**src/rtl/dso_capture_ctrl.sv**
```systemverilog
// Scope acquisition controller: divides clk into sample ticks, writes ADC samples into a
// circular buffer, runs pre-trigger fill, trigger search and post-trigger window.
module dso_capture_ctrl #(
    parameter int unsigned DW   = 8,
    parameter int unsigned AW   = 10,
    parameter int unsigned DIVW = 16
) (
    input  logic            clk,
    input  logic            nrst,
    input  logic            arm,
    input  logic            force_req,
    input  logic [DIVW-1:0] div,
    input  logic [AW-1:0]   pre_len,
    input  logic [DW-1:0]   trig_level,
    input  logic            trig_edge,
    input  logic [DW-1:0]   adc_data,
    output logic            wr_en,
    output logic [AW-1:0]   wr_addr,
    output logic [DW-1:0]   wr_data,
    output logic [AW-1:0]   trig_addr,
    output logic [AW-1:0]   start_addr,
    output logic            busy,
    output logic            done
);

    typedef enum logic [2:0] {StIdle, StPre, StWait, StPost, StDone} state_e;

    state_e          state_q, state_d;
    logic [DIVW-1:0] div_cnt_q;
    logic [AW-1:0]   addr_q;
    logic [AW-1:0]   pre_cnt_q;
    logic [AW-1:0]   post_cnt_q;
    logic [DW-1:0]   prev_q;
    logic            prev_valid_q;
    logic            force_pend_q;

    logic            busy_st;
    logic            tick;
    logic            crossing;
    logic            fire;
    logic [AW-1:0]   post_init;

    always_comb begin
        busy_st   = (state_q == StPre) || (state_q == StWait) || (state_q == StPost);
        tick      = busy_st && (div_cnt_q == div);
        post_init = ~pre_len;
        if (trig_edge) begin
            crossing = (prev_q > trig_level) && (adc_data <= trig_level);
        end else begin
            crossing = (prev_q < trig_level) && (adc_data >= trig_level);
        end
        // A pending force fires even before any previous sample exists.
        fire = (state_q == StWait) && tick && (force_pend_q || (prev_valid_q && crossing));

        state_d = state_q;
        if (arm) begin
            state_d = (pre_len == '0) ? StWait : StPre;
        end else begin
            unique case (state_q)
                StPre: begin
                    if (tick && (pre_cnt_q + 1'b1 == pre_len)) state_d = StWait;
                end
                StWait: begin
                    if (fire) state_d = (post_init == '0) ? StDone : StPost;
                end
                StPost: begin
                    if (tick && (post_cnt_q == AW'(1))) state_d = StDone;
                end
                default: ;
            endcase
        end
    end

    always_ff @(posedge clk or negedge nrst) begin
        if (!nrst) begin
            state_q <= StIdle;
        end else begin
            state_q <= state_d;
        end
    end

    always_ff @(posedge clk or negedge nrst) begin
        if (!nrst) begin
            div_cnt_q    <= '0;
            addr_q       <= '0;
            pre_cnt_q    <= '0;
            post_cnt_q   <= '0;
            prev_q       <= '0;
            prev_valid_q <= 1'b0;
            force_pend_q <= 1'b0;
            wr_en        <= 1'b0;
            wr_addr      <= '0;
            wr_data      <= '0;
            trig_addr    <= '0;
            start_addr   <= '0;
        end else if (arm) begin
            div_cnt_q    <= '0;
            addr_q       <= '0;
            pre_cnt_q    <= '0;
            post_cnt_q   <= '0;
            prev_q       <= '0;
            prev_valid_q <= 1'b0;
            force_pend_q <= 1'b0;
            wr_en        <= 1'b0;
            trig_addr    <= '0;
            start_addr   <= '0;
        end else begin
            wr_en <= tick;
            if (busy_st) begin
                div_cnt_q <= tick ? '0 : div_cnt_q + 1'b1;
            end else begin
                div_cnt_q <= '0;
            end
            if (tick) begin
                wr_addr      <= addr_q;
                wr_data      <= adc_data;
                addr_q       <= addr_q + 1'b1;
                prev_q       <= adc_data;
                prev_valid_q <= 1'b1;
            end
            if ((state_q == StPre) && tick) pre_cnt_q <= pre_cnt_q + 1'b1;
            if (force_req && ((state_q == StPre) || (state_q == StWait))) force_pend_q <= 1'b1;
            if (fire) begin
                trig_addr    <= addr_q;
                start_addr   <= addr_q - pre_len;
                post_cnt_q   <= post_init;
                force_pend_q <= 1'b0;
            end
            if ((state_q == StPost) && tick) post_cnt_q <= post_cnt_q - 1'b1;
        end
    end

    assign busy = busy_st;
    assign done = (state_q == StDone);

endmodule
```
**config.mk**
```make
export PLATFORM = ihp-sg13g2
export DESIGN_NAME = dso_capture_ctrl
export DESIGN_NICKNAME = d
export VERILOG_FILES = /design/src/rtl/dso_capture_ctrl.sv
export SDC_FILE = /design/constraint.sdc
export NUM_CORES = 1
export LEC_CHECK = 0
export BUFFER_PORTS_ARGS = -buffer_cell sg13g2_buf_2
export CAP_MARGIN = 40
export CORE_MARGIN = 18
export CORE_UTILIZATION = 64
export CTS_BUF_LIST = sg13g2_buf_8
export CTS_CLUSTER_SIZE = 8
export DETAILED_ROUTE_END_ITERATION = 10
export PLACE_DENSITY = 0.95
export SLEW_MARGIN = 20
export SYNTH_ARGS = -nofsm -noshare
export SYNTH_HDL_FRONTEND = slang
export SYNTH_SLANG_ARGS = --single-unit
```
**constraint.sdc**
```tcl
create_clock -name clk -period 5.4 [get_ports clk]
set_clock_uncertainty 0.2 [all_clocks]
set_input_delay 1.08 -clock clk [delete_from_list [all_inputs] [get_ports clk]]
set_output_delay 1.08 -clock clk [all_outputs]
set_load 0.005 [all_outputs]
```
==> qor.txt, run 1 <==
number of buffers created by CTS - 17
failing checks - fanout limit
Worst R2R End - start_addr[3]
Non-Filler Instances - 808
Wirelength per Cell - 26.0 um
commonest non-fill, non-tap cell in the layout - dfrbpq_1
reg2reg start - div_cnt_q[13]
Via Count - 5341
Max Freq - 320 MHz
CTS max path bufs - 2
DP Area - 11500 sq um
status - complete, but fails checks
PortBufs - 87
drt drc - 0
global route overflow - 0
post-synthesis net count - 745
crit path time final - 3.12 ns
cts repair resizes - 0
n_diodes - 0
Routed Antenna Nets - 0
P_leak - 374 nW
CP Capture Type - flip-flop
CP Launch Type - input port
data arrival time of the critical path - 3.03 ns
Post-CTS Setup Repair Bufs - 0
Root Driver - buf_8
Tcrit/Tclk final - 57.8%
commonest non-fill, non-tap cells in the layout - dfrbpq_1, buf_2, nand2_1, nor2_1, a21oi_1
CTS tree - done
post-cts hold buffer count - 0
Chip Width - 166 um
Setup violations, final - 0
CP required - 5.31 ns
first-pass GRT wire length - 33.9 mm
initial drt markers - 480
max-fanout violation count - 1
Hold Path Origin - start_addr[1]
layout cell share with drive strength beyond 1 - 13.9%
fill count - 725
DP HPWL - 16.3 mm
GRT Total Usage - 10.4%
Crit Path Class - input port to flip-flop
register area share after synthesis - 44.1%
H-tree depth - 4
Yosys reg bits - 98
Max-slew headroom - 88.3%
I/O pin cnt - 88
syn_area_per_cell - 15.6 sq um
vias in the first global route - 5188
final setup TNS - 0 ns
Peak VDD IR - 0.00103 V
Fin. Hold Viols - 0
cell row count - 34
Cell Area, Synth - 10900 sq um
RSZ-0062 raised after global routing - false
worst-skew pair later-pin latency - 0.23 ns
Cells after Synth - 698
worst-margin pin slew - 0.294 ns
max-slew violations - 0
Sink Count - 98
largest net degree at the start of global routing - 17
vias per cell - 6.61
core area - 16700 sq um
CP max FO - 8
initial antenna violation count - 0
Tap Count - 0
hold depth - 2
DIE AREA - 27700 sq um
power per cell area - 125 nW/um^2
DRT Pass-1 Iters - 4
RD Place Congestion - 0.524
r2r worst-path depth - 11
number of max-cap violations - 0
fin area - 11900 sq um
routed wire length - 21.0 mm
CP startpoint - trig_level[7]
Die H - 166 um
Initial Utilization - 65.1%
WHS Endpoint - start_addr[1]
Layout Area Growth over Synthesis - 9.75%
Yosys cell types - 34
fin nets - 843
reg2reg setup slack - 2.98 ns
Min-Delay Path Class - flip-flop to flip-flop
synth warn - 1
placed cells - 777
Reg clk slew, reported paths - 0.03 ns
-- how the worst max path moves through the flow --
stage                     to  slack, ns  cells after the start
2_1_floorplan  start_addr[9]       2.65                     11
3_3_place_gp   start_addr[3]       2.23                     12
3_5_place_dp   start_addr[3]       2.10                     12
4_1_cts        start_addr[3]       2.34                     12
5_1_grt        start_addr[2]       2.12                     12
6_report       start_addr[3]       2.28                     12
-- where the power goes --
group | internal (mW) | switching [mW]
clock | 0.237 | 0.188
sequential | 0.982 | 0.00205
combinational | 0.0309 | 0.0486
-- kinds of logic (layout without fill, tap and decap cells) --
logic type             count (synthesis)  count (layout)  synth area share (%)
AO/OA/AOI/OAI                        112             112                  10.4
XOR/XNOR                              85              85                  11.3
buffers and inverters                 81             191                  6.33
flip-flops                            98              98                  44.1
multiplexers                          20              20                  3.33
AND/OR/NAND/NOR                      302             302                  24.5
-- synth_stat cells --
master | instances | area [sq um]
dfrbpq_1 | 98 | 4800
nand2_1 | 79 | 573
nor2_1 | 68 | 494
a21oi_1 | 52 | 472
xnor2_1 | 48 | 697
buf_1 | 39 | 283
xor2_1 | 37 | 537
o21ai_1 | 29 | 263
nand3_1 | 28 | 254
nor2b_1 | 26 | 236
inv_1 | 25 | 136
nand2b_1 | 21 | 191
mux2_1 | 20 | 363
nand4_1 | 16 | 174
and2_1 | 15 | 136
nor3_1 | 12 | 109
a21o_1 | 10 | 127
a221oi_1 | 10 | 145
a22oi_1 | 9 | 97.6
buf_2 | 8 | 72.6
and3_1 | 7 | 88.9
and4_1 | 7 | 102
nor4_1 | 6 | 65.3
buf_4 | 4 | 58.1
buf_8 | 4 | 94.3
nand3b_1 | 4 | 50.8
or3_1 | 4 | 50.8
nor4_2 | 3 | 65.3
a21oi_2 | 2 | 29.0
nor3_2 | 2 | 32.7
or2_1 | 2 | 18.1
and3_2 | 1 | 12.7
buf_16 | 1 | 45.4
or4_1 | 1 | 14.5
-- registers in the layout, indices dropped and copies added, names as in the netlist, 10 cells and up --
name        flops
pre_cnt_q      10
trig_addr      10
div_cnt_q      16
addr_q         10
wr_addr        10
start_addr     10
post_cnt_q     10
-- stage by stage --
stage | hold slack [ns] | utilization, % | total power, mW | setup slack [ns]
detailed placement | 0.0863 | 68.6 | 1.07 | 2.10
floorplan | 0.0807 | - | 1.04 | 2.65
global route | 0.118 | 71.5 | 1.53 | 2.12
finish | 0.0937 | 71.5 | 1.49 | 2.28
global placement | 0.0832 | 68.6 | 1.07 | 2.23
CTS | 0.0955 | 71.5 | 1.49 | 2.34
-- worst max-delay path: stages --
cell	delay, ns
buf_2	0.09
xnor2_1	0.10
nand3_1	0.14
nor4_2	0.24
a21oi_1	0.11
a221oi_1	0.24
nand3_1	0.24
nand2_1	0.22
buf_1	0.19
buf_1	0.19
nand3_1	0.10
a21oi_1	0.09
-- per-layer routing --
layer	GRT usage, %	up-vias	wire, um
Metal1	-	2631	-
Metal2	28.3	2441	10900
Metal3	14.5	264	8580
Metal4	0.475	5	1440
Metal5	0	-	45
-- final cells by class --
type,count,area (sq um),area share (%)
multi-input combinational,519,5400,45.2
sequential,98,4800,40.2
timing repair buffer,135,1140,9.52
clock buffer,17,401,3.36
inverter,25,136,1.14
clock inverter,14,76.2,0.638
(Power assumes the default switching activity.)
==> inputs of run 2 (changes only) <==
CORE_UTILIZATION = 54   (was 64)
PLACE_DENSITY = 0.89   (was 0.95)
clock period = 2.6 ns   (was 5.4 ns; I/O delays follow)
==> run 2 against run 1 <==
Against the previous run: the run still ends with fanout limit unresolved; via count down 4.0%; utilization down 11 points; clock-buffer cell count did not move; global-route usage down 1.5 points; combinational power increased by 100%; non-clock buffer count is 7 higher; power rose by 110%; register-to-register slack lost 2.6 ns.
==> qor.txt, run 2 (synthesis results as in run 1) <==
Initial Utilization - 55.0% (-10 points)
CP max FO - 8 (unchanged)
cts repair resizes - 0 (unchanged)
data arrival time of the critical path - 2.28 ns (-0.75 ns)
Max Freq - 422 MHz
worst-margin pin slew - 0.365 ns (+0.0706 ns)
Routed Antenna Nets - 0 (unchanged)
number of buffers created by CTS - 17 (unchanged)
Sink Count - 98 (unchanged)
WHS Endpoint - trig_addr[9]
H-tree depth - 4 (unchanged)
largest net degree at the start of global routing - 17 (unchanged)
Worst path most repeated cell - buf_2
core area - 19800 sq um (+18%)
Finished Core Util - 60.7% (-11 points)
crit path time final - 2.37 ns
vias per cell - 6.29 (-4.8%)
max-fanout violation count - 1 (unchanged)
post-cts hold buffer count - 0 (unchanged)
Storage cell area - 4800 sq um (unchanged)
hold depth - 2 (unchanged)
cell row count - 37 (+8.8%)
commonest non-fill, non-tap cell in the layout - dfrbpq_1
RD Place Congestion - 0.470 (-10%)
failing checks - fanout limit
DP HPWL - 16.0 mm (-1.6%)
max-slew violations - 0 (unchanged)
Peak VDD IR - 0.00474 V (+360%)
max FFs per register - 16 (unchanged)
reg2reg start - prev_q[7]
initial drt markers - 354 (-26%)
worst-skew pair later-pin latency - 0.23 ns (about the same)
Post-CTS Setup Repair Bufs - 0 (unchanged)
number of max-cap violations - 0 (unchanged)
worst-path cell chain - buf_2 -> xnor2_1 -> nand3_1 -> nor4_2 -> a21oi_1 -> a221oi_1 -> nand3_1 -> and2_1 -> buf_2 -> buf_2 -> nand2_1 -> a21oi_1
fill count - 1035 (+43%)
Tcrit/Tclk final - 91.2%
placed cells - 784 (+0.90%)
Via Count - 5128 (-4.0%)
DRT Pass-1 Iters - 5 (+1)
vias in the first global route - 5108 (-1.5%)
Hold Path Origin - trig_addr[9]
CP required - 2.50 ns (-2.81 ns)
Min-Delay Path Class - flip-flop to flip-flop
Critical-path top delay cell - nand3_1
hold_ws - 0.0968 ns (+0.00307 ns)
Crit Path Class - input port to flip-flop
CTS max path bufs - 2 (unchanged)
critical path's top delay family - simple AND/OR/NAND/NOR gates
Max-slew headroom - 85.4% (-2.8 points)
reg2reg setup slack - 0.39 ns (-2.59 ns)
final setup TNS - 0 ns (unchanged)
Fin. Hold Viols - 0 (unchanged)
Root Driver - buf_8
Largest Register - div_cnt_q
WP buf/inv - 3 (unchanged)
Wirelength per Cell - 25.0 um (-3.7%)
area of the multi-input gates - 5400 sq um (unchanged)
Chip Width - 178 um (+6.9%)
Die H - 178 um (+6.9%)
DIE AREA - 31700 sq um (+14%)
commonest non-fill, non-tap cells in the layout - dfrbpq_1, buf_2, nand2_1, nor2_1, a21oi_1
Layout Area Growth over Synthesis - 10.3%
CTS tree - done
first-pass GRT wire length - 32.9 mm (-2.9%)
Worst path max stage delay - 0.25 ns (about the same)
Reg clk slew, reported paths - 0.03 ns (about the same)
CP Launch Type - input port
CP Capture Type - flip-flop
CP startpoint - trig_level[7]
P_leak - 548 nW (+47%)
global route overflow - 0 (unchanged)
Tap Count - 0 (unchanged)
fin nets - 850 (+0.83%)
Setup violations, final - 0 (unchanged)
power per cell area - 257 nW/um^2 (+110%)
status - complete, but fails checks
layout cell share with drive strength beyond 1 - 14.6% (+0.74 points)
initial antenna violation count - 0 (unchanged)
drt drc - 0 (unchanged)
n_diodes - 0 (unchanged)
I/O pin cnt - 88 (unchanged)
routed wire length - 20.4 mm (-2.9%)
r2r worst-path depth - 11 (unchanged)
PortBufs - 87 (unchanged)
RSZ-0062 raised after global routing - false
Worst R2R End - start_addr[4]
Non-Filler Instances - 815 (+0.87%)
GRT Total Usage - 8.91% (-1.5 points)
## run 2: worst max path at each step
| stage | endpoint | slack, ns | cells past startpoint |
|---|---|---|---|
| 3_5_place_dp | start_addr[5] | 0.06 | 12 |
| 6_report | start_addr[4] | 0.23 | 12 |
| 4_1_cts | start_addr[4] | 0.26 | 12 |
| 5_1_grt | start_addr[4] | 0.09 | 12 |
| 2_1_floorplan | start_addr[9] | 0.41 | 11 |
| 3_3_place_gp | start_addr[6] | 0.11 | 12 |
## run 2: stage by stage
stage,total power [mW],worst slack [ns],area (sq um)
CTS,3.10,0.260,12000
detailed placement,2.23,0.0596,11500
floorplan,2.15,0.411,10900
global placement,2.22,0.111,11500
finish,3.08,0.230,12000
global route,3.17,0.0900,12000
## run 2: power by group
part	internal [mW]	switching (mW)
Combinational	0.0649	0.0983
Clock	0.493	0.381
Sequential	2.04	0.00456
## run 2: tightest hold or removal path, stage by stage, from the launching register on
cell,delay (ns)
dfrbpq_1,0.18
nand2_1,0.04
a21oi_1,0.05
## run 2: final cells by class
class                   instances  share of cell area [%]
flip-flops and latches         98                    40.0
clock inverters                14                   0.634
clock buffers                  17                    3.34
repair buffers                142                    10.0
multi-input cells             519                    44.9
inverters                      25                    1.13
## run 2: routing by layer
| layer | GRT usage, % | vias to the layer above | routed length (um) |
|---|---|---|---|
| Metal1 | - | 2637 | - |
| Metal2 | 23.1 | 2337 | 11000 |
| Metal3 | 13.5 | 150 | 8600 |
| Metal4 | 0.200 | 4 | 769 |
| Metal5 | 0 | - | 32 |
